### src/rtl/tensor_pkg.sv
// Shared definitions for the tensor command sequencer: lane geometry, the op
// codes understood by the tensor lane unit, and the sequencer state encoding.
package tensor_pkg;

  localparam int LANE_W = 16;
  localparam int LANES  = 4;
  localparam int DATA_W = LANE_W * LANES;

  typedef enum logic [1:0] {
    TS_MUL  = 2'b00,
    TS_FMA  = 2'b01,
    TS_RELU = 2'b10,
    TS_RSVD = 2'b11
  } ts_op_e;

  typedef enum logic [2:0] {
    ST_IDLE   = 3'd0,
    ST_ACC    = 3'd1,
    ST_RELU   = 3'd2,
    ST_OUT    = 3'd3,
    ST_STREAM = 3'd4
  } state_e;

  // MUL and RELU produce one result per operand beat
  function automatic logic is_stream_op(input logic [1:0] op);
    return (op == TS_MUL) || (op == TS_RELU);
  endfunction

endpackage

### src/rtl/tensor_seq.sv
// Command sequencer feeding the combinational tensor lane unit.
// Optional feature macro: TENSOR_SEQ_FUSED_RELU_EN (fused ReLU on FMA results).
module tensor_seq
  import tensor_pkg::*;
#(
  parameter int LEN_W = 8
) (
  input  logic              clk,
  input  logic              rst,
  input  logic              cmd_valid,
  output logic              cmd_ready,
  input  logic [1:0]        cmd_op,
  input  logic [LEN_W-1:0]  cmd_len,
  input  logic [DATA_W-1:0] cmd_c,
  input  logic              cmd_relu,
  input  logic              opd_valid,
  output logic              opd_ready,
  input  logic [DATA_W-1:0] opd_a,
  input  logic [DATA_W-1:0] opd_b,
  output logic              res_valid,
  input  logic              res_ready,
  output logic [DATA_W-1:0] res_data,
  output logic              res_last,
  output logic              busy,
  output logic              ts_en,
  output logic [1:0]        ts_op,
  output logic [DATA_W-1:0] ts_a,
  output logic [DATA_W-1:0] ts_b,
  output logic [DATA_W-1:0] ts_c,
  input  logic [DATA_W-1:0] ts_out
);

  state_e              state_r, state_s;
  logic [1:0]          op_r, op_s;
  logic [LEN_W-1:0]    rem_r, rem_s;
  logic [DATA_W-1:0]   acc_r, acc_s;
  logic [DATA_W-1:0]   res_data_r, res_data_s;
  logic                res_valid_r, res_valid_s;
  logic                res_last_r, res_last_s;
  logic                opd_ready_s;
  logic                ts_en_s;
  logic [1:0]          ts_op_s;
  logic [DATA_W-1:0]   ts_a_s, ts_b_s, ts_c_s;
`ifdef TENSOR_SEQ_FUSED_RELU_EN
  logic                relu_r, relu_s;
`else
  logic                unused_relu_s;
  assign unused_relu_s = cmd_relu;
`endif

  assign cmd_ready = (state_r == ST_IDLE);
  assign busy      = (state_r != ST_IDLE);
  assign opd_ready = opd_ready_s;
  assign res_valid = res_valid_r;
  assign res_data  = res_data_r;
  assign res_last  = res_last_r;
  assign ts_en     = ts_en_s;
  assign ts_op     = ts_op_s;
  assign ts_a      = ts_a_s;
  assign ts_b      = ts_b_s;
  assign ts_c      = ts_c_s;

  // State register
  always_ff @(posedge clk) begin
    if (rst) begin
      state_r <= ST_IDLE;
    end else begin
      state_r <= state_s;
    end
  end

  // Next-state, tensor-unit drive and datapath next values
  always_comb begin
    state_s     = state_r;
    op_s        = op_r;
    rem_s       = rem_r;
    acc_s       = acc_r;
    res_data_s  = res_data_r;
    res_valid_s = res_valid_r;
    res_last_s  = res_last_r;
    opd_ready_s = 1'b0;
    ts_en_s     = 1'b0;
    ts_op_s     = 2'b00;
    ts_a_s      = {DATA_W{1'b0}};
    ts_b_s      = {DATA_W{1'b0}};
    ts_c_s      = {DATA_W{1'b0}};
`ifdef TENSOR_SEQ_FUSED_RELU_EN
    relu_s      = relu_r;
`endif
    case (state_r)
      ST_IDLE: begin
        if (cmd_valid) begin
          op_s  = cmd_op;
          rem_s = cmd_len;
          acc_s = cmd_c;
`ifdef TENSOR_SEQ_FUSED_RELU_EN
          relu_s = cmd_relu;
`endif
          if (cmd_op == TS_FMA) begin
            if (cmd_len != {LEN_W{1'b0}}) begin
              state_s = ST_ACC;
`ifdef TENSOR_SEQ_FUSED_RELU_EN
            end else if (cmd_relu) begin
              state_s = ST_RELU;
`endif
            end else begin
              state_s     = ST_OUT;
              res_valid_s = 1'b1;
              res_data_s  = cmd_c;
              res_last_s  = 1'b1;
            end
          end else if (is_stream_op(cmd_op) && (cmd_len != {LEN_W{1'b0}})) begin
            state_s = ST_STREAM;
          end else begin
            state_s = ST_IDLE;
          end
        end else begin
          state_s = ST_IDLE;
        end
      end
      ST_ACC: begin
        opd_ready_s = 1'b1;
        ts_en_s     = 1'b1;
        ts_op_s     = TS_FMA;
        ts_a_s      = opd_a;
        ts_b_s      = opd_b;
        ts_c_s      = acc_r;
        if (opd_valid) begin
          acc_s = ts_out;
          rem_s = rem_r - LEN_W'(1);
          if (rem_r == LEN_W'(1)) begin
`ifdef TENSOR_SEQ_FUSED_RELU_EN
            if (relu_r) begin
              state_s = ST_RELU;
            end else begin
              state_s     = ST_OUT;
              res_valid_s = 1'b1;
              res_data_s  = ts_out;
              res_last_s  = 1'b1;
            end
`else
            state_s     = ST_OUT;
            res_valid_s = 1'b1;
            res_data_s  = ts_out;
            res_last_s  = 1'b1;
`endif
          end else begin
            state_s = ST_ACC;
          end
        end else begin
          state_s = ST_ACC;
        end
      end
`ifdef TENSOR_SEQ_FUSED_RELU_EN
      ST_RELU: begin
        ts_en_s     = 1'b1;
        ts_op_s     = TS_RELU;
        ts_a_s      = acc_r;
        acc_s       = ts_out;
        state_s     = ST_OUT;
        res_valid_s = 1'b1;
        res_data_s  = ts_out;
        res_last_s  = 1'b1;
      end
`endif
      ST_OUT: begin
        if (res_ready) begin
          state_s     = ST_IDLE;
          res_valid_s = 1'b0;
          res_last_s  = 1'b0;
        end else begin
          state_s = ST_OUT;
        end
      end
      ST_STREAM: begin
        // a held result blocks new beats so res_data stays stable under backpressure
        opd_ready_s = (rem_r != {LEN_W{1'b0}}) && (!res_valid_r || res_ready);
        if (opd_ready_s && opd_valid) begin
          ts_en_s     = 1'b1;
          ts_op_s     = op_r;
          ts_a_s      = opd_a;
          ts_b_s      = opd_b;
          res_data_s  = ts_out;
          res_valid_s = 1'b1;
          res_last_s  = (rem_r == LEN_W'(1));
          rem_s       = rem_r - LEN_W'(1);
        end else if (res_valid_r && res_ready) begin
          res_valid_s = 1'b0;
          res_last_s  = 1'b0;
        end else begin
          res_valid_s = res_valid_r;
        end
        if ((rem_r == {LEN_W{1'b0}}) && !res_valid_r) begin
          state_s = ST_IDLE;
        end else begin
          state_s = ST_STREAM;
        end
      end
      default: begin
        state_s = ST_IDLE;
      end
    endcase
  end

  // Datapath registers; reset aborts any command in flight
  always_ff @(posedge clk) begin
    if (rst) begin
      op_r        <= 2'b00;
      rem_r       <= {LEN_W{1'b0}};
      acc_r       <= {DATA_W{1'b0}};
      res_data_r  <= {DATA_W{1'b0}};
      res_valid_r <= 1'b0;
      res_last_r  <= 1'b0;
`ifdef TENSOR_SEQ_FUSED_RELU_EN
      relu_r      <= 1'b0;
`endif
    end else begin
      op_r        <= op_s;
      rem_r       <= rem_s;
      acc_r       <= acc_s;
      res_data_r  <= res_data_s;
      res_valid_r <= res_valid_s;
      res_last_r  <= res_last_s;
`ifdef TENSOR_SEQ_FUSED_RELU_EN
      relu_r      <= relu_s;
`endif
    end
  end

endmodule

### config.mk
export PLATFORM = ihp-sg13g2
export DESIGN_NAME = tensor_seq
export DESIGN_NICKNAME = d
export VERILOG_FILES = /design/src/rtl/tensor_pkg.sv /design/src/rtl/tensor_seq.sv
export SDC_FILE = /design/constraint.sdc
export NUM_CORES = 1
export LEC_CHECK = 0
export BUFFER_PORTS_ARGS = -buffer_cell sg13g2_buf_4
export CORE_MARGIN = 17
export CORE_UTILIZATION = 50
export DETAILED_ROUTE_END_ITERATION = 7
export PLACE_DENSITY = 0.91
export SLEW_MARGIN = 20
export SYNTH_ARGS = -nofsm -noshare
export SYNTH_HDL_FRONTEND = slang
export SYNTH_SLANG_ARGS = --single-unit
### constraint.sdc
create_clock -name clk -period 2.8 [get_ports clk]
set_clock_uncertainty 0.2 [all_clocks]
set_input_delay 0.42 -clock clk [delete_from_list [all_inputs] [get_ports clk]]
set_output_delay 0.42 -clock clk [all_outputs]
set_load 0.05 [all_outputs]
==> results.json, run 1 <==
{
  "hold_viol": 0,
  "track_usage": 0.169,
  "clkPwrFrac": 0.339,
  "synthTopCellsByArea": "dfrbpq_1 (42%), mux2_1 (15%), and2_1 (11%), nor2_1 (8.8%), a221oi_1 (5.9%)",
  "clk_path_buf_depth": 3,
  "hold_ws_ns": 0.0331,
  "drc": 0,
  "tns_ns": 0,
  "violations": "fanout limit",
  "power_mw": 7.28,
  "placedCellCount": 1778,
  "slowest_delay_ns": 0.26,
  "worstPathArrival_ns": 2.01,
  "min_path_type": "input port to register",
  "nets": 2102,
  "final_area_sq_um": 26900,
  "irDropWorstVdd_v": 0.00493,
  "slew_violations": 0,
  "synth-compound-area-share": 0.0811,
  "cpMaxStageDelayCell": "or2_1",
  "worst_path_most_repeated_cell": "buf_1",
  "synth-simple-area-share": 0.259,
  "die_w_microns": 216,
  "io_pins": 536,
  "clockRootBuffer": "buf_8",
  "area_growth_pct": 61.8,
  "ys_warn_count": 1,
  "ys_ff_latch": 143,
  "power.share.switching": 0.250,
  "startpoint_type": "register",
  "metal3_length_microns": 28900,
  "clk_pin_slew_worst_paths_ns": 0.03,
  "period_needed_ns": 2.63,
  "grt_pass1_wl_microns": 87500,
  "clk_latency_ns": 0.37,
  "worstPathRequired_ns": 2.18,
  "sequentialPowerShare": 0.426,
  "row_count": 47,
  "status": "finished with violations",
  "wl_metal4_microns": 2680,
  "grt_use_metal4": 0.00439,
  "h-tree-depth": 5,
  "synth_cell_type_count": 31,
  "p_comb_frac": 0.235,
  "grt_setup_unrepaired": "false",
  "wl_metal2_microns": 29300,
  "cts_made_buffers": 49,
  "synth_top_cell_by_area": "dfrbpq_1",
  "diodes": 0,
  "dr.first_iter.drc_count": 604,
  "clock-sinks": 143,
  "coreArea_sq_um": 32300,
  "die_y_microns": 216,
  "cts_tree": "done",
  "grt_pass1_vias": 10764,
  "fmax_mhz": 380,
  "gp_congestion": 0.722,
  "drtAntennaViolNets": 0,
  "power_leakage_nw": 624,
  "syn_area_sq_um": 16600,
  "maxCapViolCount": 0,
  "stdcell_count": 1843,
  "dieArea_sq_um": 46800,
  "post_drt_via_cell_ratio": 5.77,
  "period_share": 0.941,
  "initial_core_util": 0.514,
  "worst_pin_slew_ns": 0.342,
  "grt_max_degree": 17,
  "top_usage_layer": "Metal2",
  "use_metal2": 0.394,
  "path_buf_inv": 3,
  "p_switching_mw": 1.82,
  "relSlewSlack": 0.864,
  "path_class": "register to primary output",
  "wl_per_cell_microns": 33.2,
  "crit_family": "simple AND/OR/NAND/NOR gates",
  "dp_hpwl_microns": 51400,
  "synth_cells": 1068,
  "drive_gt1_frac": 0.322,
  "metal3_usage": 0.285,
  "synth_xor_area_frac": 0,
  "wl_microns": 61200,
  "power_per_cell_area_nw_per_um2": 271,
  "overflow": 0,
  "p_int_mw": 5.46,
  "crit_chain": "nor2_2, nand4_1, nor2_1, or2_1, buf_1, buf_1, and2_1, buf_4",
  "drv_fanout": 1,
  "cp-end-kind": "primary output",
  "antenna_found_initial": 0,
  "cp_max_fo": 8,
  "vias": 10636,
  "seq_area_frac_synth": 0.422,
  "setup_viol": 0,
  "synth.top_cell.area_share": 0.422,
  "syn_avg_cell_area_sq_um": 15.6,
  "io_buffers": 534,
  "synth_comb_area_leader": "simple AND/OR/NAND/NOR gates",
  "placed_area_sq_um": 25300,
  "cts_setup_buffers": 0,
  "dr.pass1.iters": 4,
  "taps": 0,
  "synthMuxAreaShare": 0.146
}
[cell families (layout without fill, tap and decap cells)]
family                 Yosys count  after routing
and+or+nand+nor                512            512
buffers and inverters          171            804
DFF                            143            143
muxes                          134            134
AOI/OAI and AO/OA              107            107
other                            1            143
[stage by stage]
step,setup slack (ns),util
floorplan,0.712,-
CTS,0.156,0.832
global placement,0.414,0.782
global route,0.00488,0.832
finish,0.166,0.832
detailed placement,0.385,0.782
[power by group through the flow]
| stage | clock (mW) | sequential (mW) | combinational (mW) |
|---|---|---|---|
| after global placement | 0 | 3.11 | 1.63 |
| after CTS | 2.47 | 3.10 | 1.69 |
| after floorplan | 0 | 3.23 | 0.885 |
| after detailed placement | 0 | 3.12 | 1.67 |
| final | 2.47 | 3.10 | 1.71 |
| after global routing | 2.58 | 3.11 | 1.80 |
[area by class of cell]
cell class	count	area [sq um]
clock buffers	49	1500
clock inverters	15	81.6
fillers	1173	5440
inverters	70	381
multi-input cells	753	8090
flip-flops and latches	143	7010
tie cells	143	1040
repair buffers	670	8780
[routing by layer]
layer,share of wire,vias up
Metal5,0.0052,-
Metal1,-,5084
Metal2,0.48,5109
Metal3,0.47,423
Metal4,0.044,20
[worst min-delay path, stage by stage]
cell and delay, ns:
buf_4 0.06, nand3_1 0.04, a21oi_1 0.05
[final timing paths]
check                   from            to  slack (ns)  cells after the start
setup reg to reg    rem_r[2]  res_data[14]        0.54                      7
setup / recovery  state_r[1]      ts_b[57]        0.17                      8
hold reg to reg      op_r[1]       op_r[1]        0.10                      2
hold / removal     cmd_op[1]       op_r[1]        0.03                      3
[synth_stat cells]
master    number
a21o_1         3
a21oi_1       16
a221oi_1      67
a22oi_1        1
and2_1       198
and3_1         2
and4_1         1
buf_1         44
buf_16         6
buf_2         40
buf_4          9
buf_8          2
dfrbpq_1     143
inv_1         70
mux2_1       134
nand2_1       11
nand2_2        1
nand2b_1       5
nand3_1        9
nand4_1        4
nor2_1       201
nor2_2         1
nor2b_1        6
nor3_1        67
nor3_2         1
nor4_1         2
nor4_2         1
o21ai_1       20
or2_1          1
or3_1          1
tiehi          1
[registers in the layout, summed over array words and instances (netlist names)]
signal,count
acc_r,64
res_data,64
rem_r,8
state_r,3
op_r,2
res_last,1
res_valid,1
[repair_timing]
action | 4_1_cts | 5_1_grt
hold buffers | 1 | 0
hold endpoints to repair | 1 | 0
endpoints found under the setup margin | 24 | 0
gates resized for setup | 1 | 0
[layout by cell type (no fill, tap or decap), types with 16 or more instances in the layout]
| cell | synthesis | layout |
|---|---|---|
| a21oi_1 | 16 | 16 |
| nor3_1 | 67 | 67 |
| buf_1 | 44 | 129 |
| buf_16 | 6 | 16 |
| mux2_1 | 134 | 134 |
| nor2_1 | 201 | 200 |
| o21ai_1 | 20 | 20 |
| inv_1 | 70 | 85 |
| dfrbpq_1 | 143 | 143 |
| tiehi | 1 | 143 |
| buf_8 | 2 | 34 |
| and2_1 | 198 | 198 |
| buf_4 | 9 | 535 |
| a221oi_1 | 67 | 67 |
Note: power is estimated with default switching activity, not from simulation.
==> inputs of run 2 (changes only) <==
BUFFER_PORTS_ARGS = -buffer_cell sg13g2_buf_2   (was -buffer_cell sg13g2_buf_4)
HOLD_SLACK_MARGIN = 0.02   (was unset)
==> results.json, run 2 (synthesis results as in run 1) <==
{
  "setup_ws_ns": 0.211,
  "taps": 0,
  "relSlewSlack": 0.873,
  "die_w_microns": 216,
  "cts_tree": "done",
  "clockRootBuffer": "buf_8",
  "drv_fanout": 1,
  "hold_viol": 0,
  "io_pins": 536,
  "cpMaxStageDelayCell": "dfrbpq_1",
  "cp-end-kind": "primary output",
  "coreArea_sq_um": 32300,
  "drive_gt1_frac": 0.328,
  "hold_end": "op_r[1]",
  "reg2reg_from": "state_r[2]",
  "power_per_cell_area_nw_per_um2": 295,
  "final_common_cell": "buf_2",
  "cp_max_fo": 8,
  "clk_path_buf_depth": 3,
  "period_needed_ns": 2.59,
  "tns_ns": 0,
  "place_ws_ns": 0.313,
  "hp-start": "cmd_op[1]",
  "nets": 2104,
  "drtAntennaViolNets": 0,
  "dr.first_iter.drc_count": 515,
  "io_buffers": 534,
  "r2r_setup_slack_ns": 0.54,
  "antenna_found_initial": 0,
  "clock-sinks": 143,
  "clk_latency_ns": 0.37,
  "startpoint_type": "register",
  "mostFrequentLayoutCells": "buf_2 (545), nor2_1 (200), and2_1 (198), dfrbpq_1 (143), tiehi (143)",
  "worst_pin_slew_ns": 0.318,
  "row_count": 47,
  "drc": 0,
  "fmax_mhz": 386,
  "crit_chain": "nand2b_1, nor2_2, buf_1, buf_1, buf_1, and2_1, buf_2",
  "maxCapViolCount": 0,
  "grt_pass1_vias": 10504,
  "initial_core_util": 0.514,
  "vias": 10496,
  "dieArea_sq_um": 46800,
  "power_leakage_nw": 715,
  "r2r_end": "acc_r[19]",
  "gp_congestion": 0.710,
  "path_class": "register to primary output",
  "h-tree-depth": 5,
  "violations": "fanout limit",
  "diodes": 0,
  "setup_viol": 0,
  "clk_pin_slew_worst_paths_ns": 0.03,
  "slew_violations": 0,
  "irDropWorstVdd_v": 0.00515,
  "grt_setup_unrepaired": "false",
  "status": "finished with violations",
  "worstPathArrival_ns": 1.97,
  "dr.pass1.iters": 4,
  "die_y_microns": 216,
  "post_drt_via_cell_ratio": 5.69,
  "ctsHoldBuffers": 0,
  "worst_path_most_repeated_cell": "buf_1",
  "period_share": 0.925,
  "hold_depth": 3,
  "wl_per_cell_microns": 31.5,
  "grt_pass1_wl_microns": 82200,
  "worstPathRequired_ns": 2.18,
  "cts_made_buffers": 49,
  "wl_microns": 58100,
  "overflow": 0,
  "dp_hpwl_microns": 48700,
  "hold_ws_ns": 0.0400,
  "slowest_delay_ns": 0.24,
  "reg2regPathDepth": 9,
  "grt_max_degree": 17,
  "min_path_type": "input port to register",
  "track_usage": 0.157,
  "area_growth_pct": 44.9
}
run 2: changes by cell type in the layout (fill, tap and decap cells not counted):
cell           delta
buf_4           -535
buf_8             +5
buf_2           +541
buf_1             -8
dlygate4sd3_1     -1
or2_1             -1
or2_2             +1
run 2: report_power, final:
part / switching (mW) / internal, mW / total, mW
sequential: 0.0779 / 3.02 / 3.10
combinational: 0.957 / 0.571 / 1.53
clock: 0.764 / 1.71 / 2.47
total: 1.80 / 5.30 / 7.10
run 2: what timing repair did:
| action | in CTS | in global routing |
|---|---|---|
| gates resized for setup | 0 | 2 |
| hold endpoints to repair | 0 | 0 |
| setup endpoints to repair | 0 | 104 |
| setup buffers | 0 | 0 |
run 2: worst max path at each step:
stage                    start       end  slack (ns)
finish              state_r[2]  ts_c[13]        0.21
global route        state_r[2]  ts_c[13]        0.07
CTS                 state_r[2]  ts_b[27]       0.002
detailed placement   res_ready  ts_b[27]        0.31
global placement     res_ready   ts_a[4]        0.38
floorplan            res_ready  ts_a[54]        0.71
run 2: critical path: cells and delay by family, from the launching register on:
family | cells | cell delay [ns]
and+or+nand+nor | 3 | 0.55
buffers and inverters | 4 | 0.81
DFF | 1 | 0.24
run 2: area by class of cell:
| class | count | area, sq um |
|---|---|---|
| inverters | 70 | 381 |
| multi-input cells | 753 | 8100 |
| flip-flops and latches | 143 | 7010 |
| repair buffers | 672 | 5960 |
| clock inverters | 15 | 81.6 |
| clock buffers | 49 | 1500 |
| fillers | 1386 | 8250 |
| tie cells | 143 | 1040 |
run 2: through the flow:
step	utilization	total power, mW	cells	instance area, sq um
finish	0.745	7.10	1845	24100
global route	0.745	7.30	1845	24100
CTS	0.745	7.08	1845	24100
detailed placement	0.696	4.61	1781	22500
global placement	0.696	4.57	1781	22500
floorplan	-	4.11	1210	17600
run 2: metal layers:
layer | track usage | wire (microns)
Metal3 | 0.272 | 27700
Metal5 | 0.00176 | 326
Metal4 | 0.00495 | 2570
Metal2 | 0.359 | 27500
==> inputs of run 3 (changes only) <==
ABC_AREA = 1   (was unset)
CORE_UTILIZATION = 40   (was 50)
PLACE_DENSITY = 0.76   (was 0.91)
==> results.json, run 3 <==
{
  "gp_congestion": 0.750,
  "wl_per_cell_microns": 26.1,
  "drtAntennaViolNets": 0,
  "crit_chain": "nor2_2, nand2_2, nor2_2, nor2_2, nand3_1, nand2_2, inv_2, buf_1, buf_1, buf_1, nor2b_1, buf_2",
  "slowest_delay_ns": 0.22,
  "clock-sinks": 143,
  "p_switching_mw": 1.80,
  "status": "finished with violations",
  "dr.first_iter.drc_count": 533,
  "p_comb_frac": 0.211,
  "synth.most_common_cell": "nor2b_1",
  "irDropWorstVdd_v": 0.00668,
  "placedCellCount": 2022,
  "p_int_mw": 5.26,
  "post_drt_via_cell_ratio": 5.12,
  "synth_cell_type_count": 24,
  "track_usage": 0.124,
  "area_growth_pct": 46.1,
  "worst_pin_slew_ns": 0.299,
  "cp_max_fo": 8,
  "wl_microns": 54500,
  "wl_metal4_microns": 2390,
  "startpoint_type": "register",
  "drive_gt1_frac": 0.298,
  "violations": "fanout limit",
  "synthTopCellsByCount": "nor2b_1 (198), nor2_1 (194), nand2_1 (160), a21oi_1 (149)",
  "nets": 2348,
  "clockRootBuffer": "buf_8",
  "overflow": 0,
  "maxCapViolCount": 0,
  "cpMaxStageDelayCell": "dfrbpq_1",
  "die_w_microns": 238,
  "coreArea_sq_um": 40800,
  "vias": 10686,
  "antenna_found_initial": 0,
  "power_leakage_nw": 1180,
  "power_per_cell_area_nw_per_um2": 291,
  "initial_core_util": 0.408,
  "clkPwrFrac": 0.349,
  "sequentialPowerShare": 0.440,
  "synth.top_cell.area_share": 0.422,
  "syn_avg_cell_area_sq_um": 12.9,
  "fmax_mhz": 391,
  "mostFrequentLayoutCells": "buf_2 (538), nor2b_1 (198), nor2_1 (194), buf_1 (160), nand2_1 (159)",
  "slew_violations": 0,
  "tns_ns": 0,
  "dr.pass1.iters": 5,
  "io_buffers": 534,
  "grt_setup_unrepaired": "false",
  "placed_area_sq_um": 22700,
  "synthTopCellsByArea": "dfrbpq_1 (42%), nor2b_1 (11%), nor2_1 (8.5%), a21oi_1 (8.1%), o21ai_1 (7.8%)",
  "io_pins": 536,
  "clk_latency_ns": 0.36,
  "cts_made_buffers": 49,
  "stdcell_count": 2089,
  "ys_warn_count": 1,
  "period_needed_ns": 2.56,
  "clk_pin_slew_worst_paths_ns": 0.03,
  "cts_tree": "done",
  "grt_max_degree": 17,
  "grt_pass1_wl_microns": 80100,
  "worstPathRequired_ns": 2.18,
  "syn_area_sq_um": 16600,
  "final_common_cell": "buf_2",
  "dieArea_sq_um": 56600,
  "synth_cells": 1290,
  "setup_viol": 0,
  "hold_viol": 0,
  "r2r_setup_slack_ns": 0.62,
  "diodes": 0,
  "worstPathArrival_ns": 1.94,
  "metal3_length_microns": 24300,
  "die_y_microns": 238,
  "clk_path_buf_depth": 3,
  "path_class": "register to primary output",
  "power.share.switching": 0.255,
  "min_path_type": "input port to register",
  "seq_area_frac_synth": 0.422,
  "taps": 0,
  "wl_metal2_microns": 27800,
  "relSlewSlack": 0.881,
  "final_area_sq_um": 24300,
  "fillCellCount": 2310,
  "ys_ff_latch": 143,
  "cp-end-kind": "primary output",
  "h-tree-depth": 5,
  "ys.flop_type": "dfrbpq_1",
  "power_mw": 7.07,
  "period_share": 0.914,
  "synth_top_cell_by_area": "dfrbpq_1",
  "drc": 0,
  "grt_pass1_vias": 10883,
  "row_count": 53,
  "drv_fanout": 1,
  "dp_hpwl_microns": 46800
}
[run 3: changes by cell type after synthesis, sizes merged, moves of 66 or more]
cell | previous run | this run
nor2b | 6 | 198
mux2 | 134 | 0
o21ai | 20 | 143
a21oi | 16 | 149
nor3 | 68 | 2
and2 | 198 | 0
nand2 | 12 | 164
a221oi | 67 | 0
[run 3: through the flow]
step           hold WS, ns  utilization  worst slack (ns)
2_1_floorplan       0.0692            -             0.644
3_3_place_gp        0.0794        0.556             0.385
3_5_place_dp        0.0854        0.556             0.354
4_1_cts             0.0493        0.595            0.0130
5_1_grt             0.0458        0.595            0.0223
6_report            0.0681        0.595             0.240
[run 3: path summary, 6_finish.rpt]
kind                            startpoint            to  cells after the start
worst max-delay path              rem_r[0]       ts_b[3]                     12
worst min-delay path             cmd_op[1]       op_r[1]                      3
worst max register to register  state_r[1]  res_data[32]                     14
worst min register to register     op_r[1]       op_r[1]                      2
[run 3: critical path: cells and delay by family, from the launching register on]
| family | cells | cell delay (ns) |
|---|---|---|
| buffers and inverters | 5 | 0.72 |
| AND/OR/NAND/NOR | 7 | 0.64 |
| flip-flops | 1 | 0.22 |
[run 3: layer usage]
metal | GRT usage | vias to the layer above | part of all wire
Metal5 | 0 | - | 0
Metal4 | 0.0108 | 0 | 0.044
Metal3 | 0.195 | 258 | 0.45
Metal2 | 0.302 | 4768 | 0.51
Metal1 | - | 5660 | -
[run 3: kinds of logic (layout without fill, tap and decap cells)]
kind of cell,after synthesis,in the layout,share of synthesized area
buffers and inverters,192,849,0.0907
AO/OA/AOI/OAI,294,294,0.161
AND/OR/NAND/NOR,657,657,0.324
other,1,143,0.000437
flip-flops,143,143,0.422
XOR/XNOR,3,3,0.00262
[run 3: power groups by stage]
| stage | clock network (mW) | logic [mW] | registers (mW) |
|---|---|---|---|
| floorplan | 0 | 0.881 | 3.25 |
| global placement | 0 | 1.45 | 3.12 |
| detailed placement | 0 | 1.48 | 3.13 |
| CTS | 2.50 | 1.49 | 3.11 |
| global route | 2.60 | 1.62 | 3.12 |
| finish | 2.47 | 1.49 | 3.11 |
[run 3: area by class of cell]
cell class / instances / area [sq um] / share of cell area
multi-input cells: 954 / 8100 / 0.334
clock inverters: 15 / 81.6 / 0.00336
inverters: 86 / 486 / 0.0200
flip-flops and latches: 143 / 7010 / 0.289
tie cells: 143 / 1040 / 0.0428
repair buffers: 699 / 6060 / 0.250
clock buffers: 49 / 1500 / 0.0620
[run 3: what timing repair did]
action	4_1_cts	5_1_grt
gates resized for setup	0	2
setup buffers	0	2
hold buffers	1	0
endpoints found under the hold margin	4	0
setup endpoints to repair	0	46
